[src/rtl/alu_op_sequencer.sv]
// Sequences one ALU command: operand loads, exec or product-unit handshake, flag write, result return.
// Latency accept->res_valid: nops+2 (plain), nops+3+N (product), 2 (flag load); holds result until res_ready.
module alu_op_sequencer #(
  parameter int TIMEOUT = 64
) (
  input  logic        CLK,
  input  logic        RST,
  input  logic        cmd_valid,
  output logic        cmd_ready,
  input  logic [5:0]  cmd_op,
  input  logic [1:0]  cmd_nops,
  input  logic        cmd_wf,
  input  logic        cmd_ldfl,
  input  logic [15:0] cmd_a,
  input  logic [15:0] cmd_b,
  input  logic [15:0] cmd_d,
  output logic [15:0] alu_a,
  output logic [5:0]  alu_op,
  output logic        alu_wa,
  output logic        alu_wb,
  output logic        alu_wd,
  output logic [1:0]  alu_wr,
  output logic        alu_enadi,
  input  logic        alu_finp,
  input  logic [15:0] alu_r1,
  input  logic [15:0] alu_r2,
  input  logic [5:0]  alu_fl,
  output logic        res_valid,
  input  logic        res_ready,
  output logic [15:0] res_r1,
  output logic [15:0] res_r2,
  output logic [5:0]  res_fl,
  output logic        res_err
);

  localparam int CW = $clog2(TIMEOUT + 1);

  typedef enum logic [3:0] {
    IDLE, LDA, LDB, LDD, EXEC, START, WAITP, FLAG, RESP
  } state_t;

  state_t        state_q, state_d;
  logic [5:0]    op_q, op_d;
  logic [1:0]    nops_q, nops_d;
  logic          wf_q, wf_d;
  logic [15:0]   a_q, a_d, b_q, b_d, d_q, d_d;
  logic [CW-1:0] cnt_q, cnt_d;
  logic [15:0]   r1_q, r1_d, r2_q, r2_d;
  logic [5:0]    fl_q, fl_d;
  logic          err_q, err_d;
  logic          fl_first_q, fl_first_d;
  state_t        exec_st;

  always_ff @(posedge CLK or negedge RST) begin
    if (!RST) begin
      state_q    <= IDLE;
      op_q       <= '0;
      nops_q     <= '0;
      wf_q       <= 1'b0;
      a_q        <= '0;
      b_q        <= '0;
      d_q        <= '0;
      cnt_q      <= '0;
      r1_q       <= '0;
      r2_q       <= '0;
      fl_q       <= '0;
      err_q      <= 1'b0;
      fl_first_q <= 1'b0;
    end else begin
      state_q    <= state_d;
      op_q       <= op_d;
      nops_q     <= nops_d;
      wf_q       <= wf_d;
      a_q        <= a_d;
      b_q        <= b_d;
      d_q        <= d_d;
      cnt_q      <= cnt_d;
      r1_q       <= r1_d;
      r2_q       <= r2_d;
      fl_q       <= fl_d;
      err_q      <= err_d;
      fl_first_q <= fl_first_d;
    end
  end

  always_comb begin
    state_d   = state_q;
    op_d      = op_q;
    nops_d    = nops_q;
    wf_d      = wf_q;
    a_d       = a_q;
    b_d       = b_q;
    d_d       = d_q;
    cnt_d     = cnt_q;
    r1_d      = r1_q;
    r2_d      = r2_q;
    err_d     = err_q;
    cmd_ready = 1'b0;
    alu_a     = '0;
    alu_wa    = 1'b0;
    alu_wb    = 1'b0;
    alu_wd    = 1'b0;
    alu_wr    = 2'b00;
    alu_enadi = 1'b0;
    res_valid = 1'b0;
    exec_st   = op_q[5] ? START : EXEC;

    unique case (state_q)
      IDLE: begin
        cmd_ready = 1'b1;
        if (cmd_valid) begin
          op_d    = cmd_op;
          nops_d  = (cmd_nops == 2'd0) ? 2'd1 : cmd_nops;
          wf_d    = cmd_wf;
          a_d     = cmd_a;
          b_d     = cmd_b;
          d_d     = cmd_d;
          err_d   = 1'b0;
          state_d = cmd_ldfl ? FLAG : LDA;
        end
      end
      LDA: begin
        alu_a   = a_q;
        alu_wa  = 1'b1;
        state_d = (nops_q >= 2'd2) ? LDB : exec_st;
      end
      LDB: begin
        alu_a   = b_q;
        alu_wb  = 1'b1;
        state_d = (nops_q == 2'd3) ? LDD : exec_st;
      end
      LDD: begin
        alu_a   = d_q;
        alu_wd  = 1'b1;
        state_d = exec_st;
      end
      EXEC: begin
        r1_d    = alu_r1;
        r2_d    = alu_r2;
        alu_wr  = wf_q ? 2'b01 : 2'b00;
        state_d = RESP;
      end
      START: begin
        alu_enadi = 1'b1;
        cnt_d     = '0;
        state_d   = WAITP;
      end
      WAITP: begin
        // FINP takes priority over expiry in the same cycle
        if (alu_finp) begin
          r1_d    = alu_r1;
          r2_d    = alu_r2;
          alu_wr  = wf_q ? 2'b01 : 2'b00;
          state_d = RESP;
        end else if (cnt_q == CW'(TIMEOUT - 1)) begin
          r1_d    = '0;
          r2_d    = '0;
          err_d   = 1'b1;
          state_d = RESP;
        end else begin
          cnt_d = cnt_q + 1'b1;
        end
      end
      FLAG: begin
        alu_a   = a_q;
        alu_wr  = 2'b10;
        r1_d    = '0;
        r2_d    = '0;
        state_d = RESP;
      end
      RESP: begin
        res_valid = 1'b1;
        if (res_ready) state_d = IDLE;
      end
      default: state_d = IDLE;
    endcase
  end

  // Flags settle one cycle after the write, so they are taken live in the first RESP cycle and held after.
  assign fl_first_d = (state_d == RESP) && (state_q != RESP);
  assign fl_d       = fl_first_q ? alu_fl : fl_q;
  assign res_fl     = fl_first_q ? alu_fl : fl_q;
  assign res_r1     = r1_q;
  assign res_r2     = r2_q;
  assign res_err    = err_q;
  assign alu_op     = (state_q == IDLE) ? 6'd0 : op_q;

endmodule
[config.mk]
export PLATFORM = ihp-sg13g2
export DESIGN_NAME = alu_op_sequencer
export DESIGN_NICKNAME = d
export VERILOG_FILES = /design/src/rtl/alu_op_sequencer.sv
export SDC_FILE = /design/constraint.sdc
export NUM_CORES = 1
export LEC_CHECK = 0
export BUFFER_PORTS_ARGS = -buffer_cell sg13g2_buf_2
export CORE_MARGIN = 24
export CORE_UTILIZATION = 41
export CTS_BUF_LIST = sg13g2_buf_4
export DETAILED_ROUTE_END_ITERATION = 10
export PLACE_DENSITY = 0.67
export RECOVER_POWER = 25
export SLEW_MARGIN = 0
export SYNTH_ARGS = -nofsm -noshare
export SYNTH_HDL_FRONTEND = slang
export SYNTH_SLANG_ARGS = --single-unit
[constraint.sdc]
create_clock -name CLK -period 2.38 [get_ports CLK]
set_input_delay 0.119 -clock CLK [delete_from_list [all_inputs] [get_ports CLK]]
set_output_delay 0.119 -clock CLK [all_outputs]
set_load 0.005 [all_outputs]
### Yosys cells after proc, flatten, opt, wreduce, memory -nomap -nowiden

Index checks and enable logic that the tools add are counted.

| word-level totals | value |
|---|---|
| register bits after elaboration | 108 |
| input port bits | 101 |
| output and inout bits | 69 |
| logic and storage cells | 78 |

| cells by class | value |
|---|---|
| $add $sub $neg | 1 |
| order comparisons | 1 |
| equal/unequal tests | 17 |
| muxes and demuxes | 34 |
| reductions and logical operators | 12 |

Operators by type and width:

| cell | number |
|---|---|
| 16-bit one-hot mux with 3 select lines | 3 |
| 16-bit 2-to-1 mux | 3 |
| 4-bit one-hot mux with 8 select lines | 1 |
| 4-bit by 3-bit equality test with 1-bit output, second input constant | 4 |
| 4-bit 2-to-1 mux | 4 |
| 7-bit 2-to-1 mux | 2 |
| 7-bit one-hot mux with 2 select lines | 1 |
| 1-bit 2-to-1 mux | 12 |
| 6-bit 2-to-1 mux | 2 |
| 3-bit 2-to-1 mux | 3 |
| 4-bit by 2-bit equality test with 1-bit output, second input constant | 2 |
| 4-bit equality test, second input constant | 2 |
| 2-bit inequality test, second input constant | 4 |
| 7-bit by 1-bit adder with 7-bit output, second input constant | 1 |
| 7-bit by 6-bit equality test with 1-bit output, second input constant | 1 |
| 2-bit one-hot mux with 3 select lines | 1 |
| 4-bit by 1-bit equality test with 1-bit output, second input constant | 1 |
| 4-bit logical NOT | 1 |
| 4-bit inequality test, second input constant | 1 |
| 2-bit AND reduction | 2 |
| 4-bit AND reduction | 1 |
| 2-bit nonzero test | 2 |
| 2-bit OR reduction | 2 |
| 3-bit inequality test, second input constant | 1 |
| other kinds (8) | 8 |

### Depth between registers and ports, before layout

Gate-level depths: netlist of the first run.

| depth | value |
|---|---|
| depth after elaboration | 6 |
| depth in mapped cells | 7 |
| mapped depth without buffers | 4 |

### Least setup slack after synthesis of the first run

No wires, ideal clock.

| timing | value |
|---|---|
| kind | register to register |
| start point | register state_q[1] |
| end point | register a_q[13] |
| setup time | 0.118 ns |
| arrival | 1.023 ns |
| setup slack | 1.240 ns |
| stages on the path, launching flop included | 6 |
| cells stage by stage | dfrbpq_1 nor4_2 nand2_2 buf_2 buf_4 mux2_1 |

| on the way | value |
|---|---|
| word-level cells in the longest chain between the ends | 2 |

RTL lines:

| element | line | RTL |
|---|---|---|
| start: declaration | 42 | `state_t state_q, state_d;` |
| start signal: assignment | 70 | `state_q <= state_d;` |
| 4-bit logical NOT | 108 | `unique case (state_q)` |
| 2-bit AND reduction (no line) | - |  |
| end signal: assignment | 60 | `a_q <= '0;` |
| end signal: assignment | 74 | `a_q <= a_d;` |
| end: declaration | 46 | `logic [15:0] a_q, a_d, b_q, b_d, d_q, d_d;` |

Every way passes these cells.
A chain may end at the register's enable or synchronous reset.

### Final worst setup path of the first run

| timing | value |
|---|---|
| start point | register state_q[2] |
| end point | output alu_a[10] |

| on the way | value |
|---|---|
| word-level cells in the longest chain between the ends | 3 |

RTL lines:

| element | line | RTL |
|---|---|---|
| 4-bit by 3-bit equality test with 1-bit output / 4-bit by 1-bit equality test with 1-bit output (equally long branches) | 108 |  |
| 2-bit OR reduction (no line) | - |  |
| 16-bit one-hot mux with 3 select lines (*) | 108 |  |
| end: declaration | 17 | `output logic [15:0] alu_a,` |

Mark *: on every way between the ends. The rest lies on a longest branch, timed or not.

==> metrics.cfg, run 1 <==
[run_status]
outcome = finished with violations
violations = max-fanout violations

[synthesis]
synth_nets = 530
synthFlopType = dfrbpq_1
yosysSeqAreaShare_pct = 61.7
yosysMostFrequentCell = dfrbpq_1
synth_warnings = 1
synth_top_cells_by_area = dfrbpq_1 62%, mux2_1 13%, nand2_1 5.7%, o21ai_1 4.2%, inv_1 2.7%
yosysTopAreaCellShare_pct = 61.7
syn_area_um2 = 8580
yosysUniqueCellTypes = 27
netlist_top_cells_count = 108 x dfrbpq_1, 67 x nand2_1, 63 x mux2_1
ys_ff_latch = 108
synth.largest_area_cell = dfrbpq_1
syn_avg_cell_area_um2 = 20.0
netlist_instances = 429

[place]
placed_area_um2 = 10300
numPortBuffers = 169
gp_congestion = 0.566
hpwl_mm = 16.4
dp_cells = 619

[final_layout]
syn2layout_area_growth_pct = 39.0
n_antenna_cell = 0
stdcell_area_um2 = 11900
layout-drive-gt1-share_pct = 26.0
fin_cells = 726
post-route-util_pct = 59.0
fillers = 1001
fin_nets = 825

[setup_path]
crit_type = reg2out
crit_slowest_cell = dfrbpq_1
path_max_fanout = 8
reg2reg_slack_ps = 850
worstPathRequired_ps = 2260
startpoint_type = flip-flop
cpLargestDelayFamily = simple AND/OR/NAND/NOR gates
arrival_ps = 1640
path_buf_inv = 3
crit_path_max_incr_delay_ps = 230
path_cells = nor2_1, and3_1, buf_1, buf_1, nand2_1, nand2_1, buf_2
crit_path_end_kind = output port

[sta]
tightest_slew_ps = 377
maxSlewViolCount = 0
rsz0062_at_grt = false
drv_fanout = 1
period_needed_ps = 1760
finalSetupTns_ps = 0
fin_worst_skew_ps = 5.64
slew_headroom_pct = 85.0
fmax_ghz = 0.568
final_hold_viol_count = 0
finalSetupViolations = 0
fin_crit_sh_pct = 74.0

[floorplanning]
die_w_um = 193
initial_core_util_pct = 42.4
dieHeight_um = 193
core_um2 = 20200
dieArea_um2 = 37100
io_pins = 170
nWellTaps = 0
placementRows = 37

[global_route]
grt_pass1_wl_mm = 30.8
grt_overflow = 0
antenna_found_initial = 0
grtUsageTotal_pct = 7.47
grt_pass1_vias = 4218
grt_max_degree = 17

[routing]
antenna_left = 0
routed-wl-metal4_um = 169
metal2_length_mm = 11.7
routed_via_density = 5.57
drt_pass1_iterations = 4
drt_iter0_markers = 213
wl_mm = 21.6
wl_per_cell_um = 29.7
drc_errors = 0
num_vias = 4041
dr_wl_metal3_mm = 9.68

[worst_hold_path]
hold_path_class = in2reg

[cts]
clock-sinks = 108
clock_latency_ps = 300
cts_tree = done
postCtsSetupBuffers = 0
htreeDepth = 4
root_buffer = buf_4
path_clk_slew_ps = 50
cts_resized = 0
cts_hold_buf = 48
cts_made_buffers = 17
cts.path.max_buffers = 2

[pwr]
p_per_area_nw_per_um2 = 550
leakagePower_nw = 618
finalPower_mw = 6.55
peakVddDrop_mv = 7.15

[run]
maxCapViolations = 0

worst min-delay path: stages:
cell     delay [ps]
buf_2            60
nor2b_1          60
o21ai_1          60
path summary, 6_finish.rpt:
kind | startpoint | endpoint | cells after the start
setup / recovery | state_q[2]$_DFF_PN0_ | alu_a[10] | 7
hold / removal | cmd_nops[0] | nops_q[0]$_DFFE_PN0P_ | 3
setup reg to reg | cnt_q[0]$_DFFE_PN0P_ | res_r1[15]$_DFFE_PN0P_ | 6
hold reg to reg | cnt_q[6]$_DFFE_PN0P_ | cnt_q[6]$_DFFE_PN0P_ | 2
max in group asynchronous | RST | res_r2[12]$_DFFE_PN0P_ | 4
min in group asynchronous | RST | b_q[10]$_DFFE_PN0P_ | 1
where the power goes:
part | internal, mW | switching [mW]
Combinational | 1.06 | 0.855
Sequential | 3.66 | 0.322
Clock | 0.267 | 0.389
Total | 4.99 | 1.57
registers in the layout (all words and copies together) (netlist names):
register,flops
cnt_q,7
res_r1,16
res_err,1
res_r2,16
fl_q,6
wf_q,1
state_q,4
d_q,16
op_q,6
b_q,16
nops_q,2
a_q,16
fl_first_q,1
cells in the final DEF, fill, tap and decap left out, drive strengths merged:
cell | netlist | routed
nor3 | 4 | 4
xnor2 | 1 | 1
buf | 21 | 228
dfrbpq | 108 | 108
mux2 | 63 | 63
nor4 | 2 | 2
and4 | 1 | 1
and3 | 5 | 5
nand3 | 7 | 7
a21o | 5 | 5
nand2 | 68 | 68
or4 | 1 | 1
and2 | 6 | 6
inv | 43 | 47
nand2b | 4 | 4
nor2 | 9 | 9
o21ai | 40 | 40
nand4 | 2 | 2
a21oi | 5 | 5
dlygate4sd3 | 0 | 86
nor2b | 13 | 13
a22oi | 21 | 21
kinds of logic after synthesis:
group | Yosys count | share of synthesized area [%]
compound gates | 71 | 8.22
xor+xnor | 1 | 0.169
buf+inv | 64 | 4.63
flops | 108 | 61.7
mux | 63 | 13.3
simple gates | 122 | 12.0
cell type report:
cell class,instances,area (um^2),area share (%)
sequential,108,5290,44.4
multi-input combinational,257,2890,24.2
inverter,43,234,1.96
clock buffer,17,247,2.07
timing repair buffer,297,3240,27.2
clock inverter,4,21.8,0.183
per-layer routing:
metal | GRT usage [%] | part of all wire, % | vias up
Metal1 | - | - | 2116
Metal2 | 18.6 | 54 | 1881
Metal3 | 12.0 | 45 | 44
Metal4 | 0 | 0.78 | 0
Metal5 | 0 | 0 | -
stage by stage:
stage / hold WS, ps / setup slack [ps]
after floorplan: 215 / 1240
after detailed placement: 259 / 862
after global placement: 257 / 920
after global routing: 5.61 / 446
final: 25.1 / 618
after CTS: 0.735 / 623
No activity file was read; power rests on OpenSTA's default activity.
==> inputs of run 2 (changes only) <==
--- a/config.mk
+++ b/config.mk
@@ -10,7 +10,7 @@
 export CORE_UTILIZATION = 41
 export CTS_BUF_LIST = sg13g2_buf_4
 export DETAILED_ROUTE_END_ITERATION = 10
-export PLACE_DENSITY = 0.67
+export PLACE_DENSITY = 0.7
 export RECOVER_POWER = 25
 export SLEW_MARGIN = 0
 export SYNTH_ARGS = -nofsm -noshare
==> constraint.sdc (replaced) <==
create_clock -name CLK -period 1.5 [get_ports CLK]
set_input_delay 0.075 -clock CLK [delete_from_list [all_inputs] [get_ports CLK]]
set_output_delay 0.075 -clock CLK [all_outputs]
set_load 0.005 [all_outputs]
==> metrics.cfg, run 2 (synthesis gave the netlist of run 1 again) <==
[routing]
wl_mm = 22.0
drt_iter0_markers = 250
drt_pass1_iterations = 4
wl_per_cell_um = 29.3
num_vias = 4172
routed_via_density = 5.56
drc_errors = 0
antenna_left = 0

[setup_path]
crit_path_end_kind = output port
path_cells = xnor2_1, and3_2, buf_2, a22oi_1, nand2_1, buf_2
crit_type = reg2out
crit_path_max_incr_delay_ps = 270
path_max_fanout = 8
startpoint_type = flip-flop
cp-startpoint = state_q[1]$_DFF_PN0_
cpMostUsedCell = buf_2
r2r-start = state_q[1]$_DFF_PN0_
worstReg2RegEnd = res_r2[7]$_DFFE_PN0P_
worstPathRequired_ps = 1420
crit_slowest_cell = dfrbpq_1
arrival_ps = 1310
rr_worst_depth = 6
reg2reg_slack_ps = 160

[run_status]
violations = max-fanout violations
outcome = finished with violations

[sta]
drv_fanout = 1
period_needed_ps = 1390
fin_worst_skew_ps = 7.24
maxSlewViolCount = 0
fin_crit_sh_pct = 92.5
whs_ps = 167
fmax_ghz = 0.720
finalSetupTns_ps = 0
slew_headroom_pct = 85.9
rsz0062_at_grt = false
tightest_slew_ps = 353
final_hold_viol_count = 0
finalSetupViolations = 0

[floorplanning]
dieArea_um2 = 37100
core_um2 = 20200
dieHeight_um = 193
die_w_um = 193
io_pins = 170
placementRows = 37
nWellTaps = 0
initial_core_util_pct = 42.4

[final_layout]
syn2layout_area_growth_pct = 43.3
stdcell_area_um2 = 12300
layout_commonest_cell = buf_2
layout-drive-gt1-share_pct = 27.6
n_antenna_cell = 0
fin_nets = 849
fillers = 981
final_cell_mix = 175 x buf_2, 108 x dfrbpq_1, 98 x dlygate4sd3_1
post-route-util_pct = 60.8

[place]
hpwl_mm = 16.1
placed_area_um2 = 10400
numPortBuffers = 169
gp_congestion = 0.555

[worst_hold_path]
hold_path_class = in2reg
min_from = alu_finp
whs_endpoint = cnt_q[5]$_DFFE_PN0P_
hold_depth = 4

[global_route]
grt_pass1_vias = 4446
grt_pass1_wl_mm = 32.8
antenna_found_initial = 0
grt_max_degree = 17
grt_overflow = 0
grtUsageTotal_pct = 7.94

[pwr]
peakVddDrop_mv = 13.3
p_per_area_nw_per_um2 = 854
leakagePower_nw = 602

[cts]
cts_made_buffers = 17
path_clk_slew_ps = 50
root_buffer = buf_4
cts_tree = done
clock_latency_ps = 290
htreeDepth = 4
clock-sinks = 108
cts.path.max_buffers = 2

[run]
maxCapViolations = 0

## run 2: cell types whose count changed in the layout (fill, tap and decap cells not counted), sizes merged
cell	delta
buf	+12
dlygate4sd3	+12
## run 2: how the worst max path moves through the flow
stage               slack [ps]                     end
CTS                          4                alu_a[6]
finish                     110                alu_a[2]
global route               0.2                alu_a[2]
detailed placement         160   res_r2[5]$_DFFE_PN0P_
global placement           200  res_r2[12]$_DFFE_PN0P_
floorplan                  360     a_q[13]$_DFFE_PN0P_
## run 2: report_power, final
group	switching [mW]	internal, mW
clock network	0.588	0.423
logic	1.35	1.79
registers	0.528	5.81
total	2.47	8.02
## run 2: critical path, delay by kind of cell (launching register included)
kind                      cells  cell delay (ps)
xor gates and xnor gates      1              130
DFF                           1              270
and+or+nand+nor               2              290
AOI/OAI and AO/OA             1               90
buffers and inverters         2              240
## run 2: through the flow
stage | setup WS, ps | total power [mW] | cells
final | 112 | 10.5 | 750
after global routing | 0.161 | 11.1 | 750
after CTS | 4.35 | 10.5 | 746
after detailed placement | 161 | 9.33 | 628
after global placement | 199 | 9.22 | 628
after floorplan | 360 | 7.93 | 429
## run 2: area by class of cell
class                   count  area (um^2)  area share [%]
multi-input cells         257         2900            23.6
repair buffers            321         3590            29.2
flip-flops and latches    108         5290            43.1
clock buffers              17          247            2.01
inverters                  43          234            1.90
clock inverters             4         21.8           0.177
## run 2: repair_timing
item                                    in CTS  in global routing
setup buffers                                0                  3
endpoints found under the setup margin      11                 14
hold buffers                                97                  1
gates resized for setup                      5                  5
hold endpoints to repair                    97                  1
## run 2: metal layers
layer | vias up | global-route usage (%) | routed length, um
Metal1 | 2167 | - | -
Metal2 | 1932 | 20.9 | 12400
Metal3 | 73 | 11.8 | 9250
Metal4 | 0 | 0.0121 | 361
Metal5 | - | 0 | 0
==> inputs of run 3 (changes only) <==
==> constraint.sdc (replaced) <==
create_clock -name CLK -period 1.5 [get_ports CLK]
set_input_delay 0.075 -clock CLK [delete_from_list [all_inputs] [get_ports CLK]]
set_output_delay 0.075 -clock CLK [all_outputs]
set_load 0.01 [all_outputs]
==> metrics.cfg, run 3 (synthesis gave the netlist of run 1 again) <==
[cts]
path_clk_slew_ps = 60
htreeDepth = 4
cts_tree = done
clock-sinks = 108
root_buffer = buf_4
cts_made_buffers = 17
clock_latency_ps = 300
cts.path.max_buffers = 2

[pwr]
p_sw_mw = 2.64
peakVddDrop_mv = 11.3
p_int_mw = 7.94
seqPwrFrac_pct = 59.9
leakagePower_nw = 598
p_per_area_nw_per_um2 = 865
clkPwrFrac_pct = 9.8
finalPower_mw = 10.6
pwr-share-comb_pct = 30.4
switching_share_pct = 25.0

[global_route]
grt_pass1_vias = 4535
grtUsageTotal_pct = 7.93
antenna_found_initial = 0
grt_overflow = 0
grt_max_degree = 17
grt_pass1_wl_mm = 32.8

[routing]
drt_iter0_markers = 243
wl_mm = 22.0
routed_via_density = 5.66
num_vias = 4265
drc_errors = 0
drt_pass1_iterations = 5
wl_per_cell_um = 29.1
antenna_left = 0

[run]
maxCapViolations = 0

[floorplanning]
initial_core_util_pct = 42.4
placementRows = 37
dieArea_um2 = 37100
dieHeight_um = 193
die_w_um = 193
nWellTaps = 0
io_pins = 170
core_um2 = 20200

[place]
dp_worst_setup_slack_ps = 179
gp_congestion = 0.547
numPortBuffers = 169
hpwl_mm = 16.0

[worst_hold_path]
hold_depth = 4
min_from = alu_finp
whs_endpoint = cnt_q[5]$_DFFE_PN0P_
hold_path_class = in2reg

[run_status]
outcome = finished with violations
violations = max-fanout violations

[setup_path]
arrival_ps = 1280
rr_worst_depth = 5
startpoint_type = flip-flop
worstPathRequired_ps = 1420
worstReg2RegEnd = res_r1[10]$_DFFE_PN0P_
crit_path_end_kind = output port
crit_type = reg2out
path_max_fanout = 8
reg2reg_slack_ps = 150
r2r-start = cnt_q[0]$_DFFE_PN0P_

[sta]
tightest_slew_ps = 337
final_hold_viol_count = 0
finalSetupTns_ps = 0
worst_slack_ps = 148
fmax_ghz = 0.740
fin_crit_sh_pct = 90.1
slew_headroom_pct = 86.6
maxSlewViolCount = 0
period_needed_ps = 1350
drv_fanout = 1
finalSetupViolations = 0
rsz0062_at_grt = false
fin_worst_skew_ps = 9.63

[final_layout]
layout_commonest_cell = buf_2
fin_nets = 853
n_antenna_cell = 0
syn2layout_area_growth_pct = 42.7
layout-drive-gt1-share_pct = 23.1
final_cell_mix = 144 x buf_2, 106 x dfrbpq_1, 99 x dlygate4sd3_1

## run 3: timing repair
item	4_1_cts	5_1_grt
resized for setup	5	6
hold buffers	97	2
endpoints found under the setup margin	12	12
pin swaps	0	2
setup buffers	0	6
hold endpoints to repair	98	4
## run 3: how the worst max path moves through the flow
stage / endpoint / cells after the start / slack [ps] / startpoint
detailed placement: res_r1[7]$_DFFE_PN0P_ / 5 / 180 / cnt_q[2]$_DFFE_PN0P_
floorplan: a_q[13]$_DFFE_PN0P_ / 5 / 320 / state_q[1]$_DFF_PN0_
global route: alu_a[2] / 6 / 20 / state_q[3]$_DFF_PN0_
global placement: res_r1[2]$_DFFE_PN0P_ / 5 / 260 / cnt_q[0]$_DFFE_PN0P_
finish: alu_wr[0] / 7 / 150 / state_q[1]$_DFF_PN0_
CTS: alu_a[6] / 6 / 40 / state_q[0]$_DFF_PN0_
## run 3: stage by stage
step | util [%] | instances | hold slack [ps] | instance area, um^2
4_1_cts | 60.4 | 746 | 0.0232 | 12200
2_1_floorplan | - | 429 | 171 | 8580
5_1_grt | 60.6 | 754 | 107 | 12200
3_5_place_dp | 51.2 | 628 | 240 | 10400
6_report | 60.6 | 754 | 128 | 12200
3_3_place_gp | 51.2 | 628 | 237 | 10400
## run 3: critical path, cell delays in order (launching register included)
cell      delay (ps)
dfrbpq_2         230
buf_1            100
nor2b_1           80
nor3_1           100
buf_2            150
buf_2            140
and2_1           100
buf_2             80
## run 3: final cells by class
type / count / area (um^2)
Clock buffer: 17 / 247
Clock inverter: 4 / 21.8
Fill cell: 1003 / 7970
Inverter: 43 / 234
Multi-Input combinational cell: 257 / 2900
Sequential cell: 108 / 5290
Timing Repair Buffer: 325 / 3540
## run 3: power groups by stage
stage	clock [mW]	combinational [mW]	sequential, mW
CTS	1.06	3.26	6.33
floorplan	0	1.79	6.29
global placement	0	3.01	6.35
global route	1.17	3.54	6.43
detailed placement	0	3.07	6.38
finish	1.03	3.21	6.33
## run 3: metal layers
| metal | track usage [%] | part of all wire (%) | routed length [um] | up-vias |
|---|---|---|---|---|
| Metal5 | 0 | 0 | 0 | - |
| Metal3 | 12.0 | 43 | 9340 | 91 |
| Metal4 | 0 | 2.0 | 439 | 0 |
| Metal1 | - | - | - | 2170 |
| Metal2 | 20.7 | 55 | 12200 | 2004 |
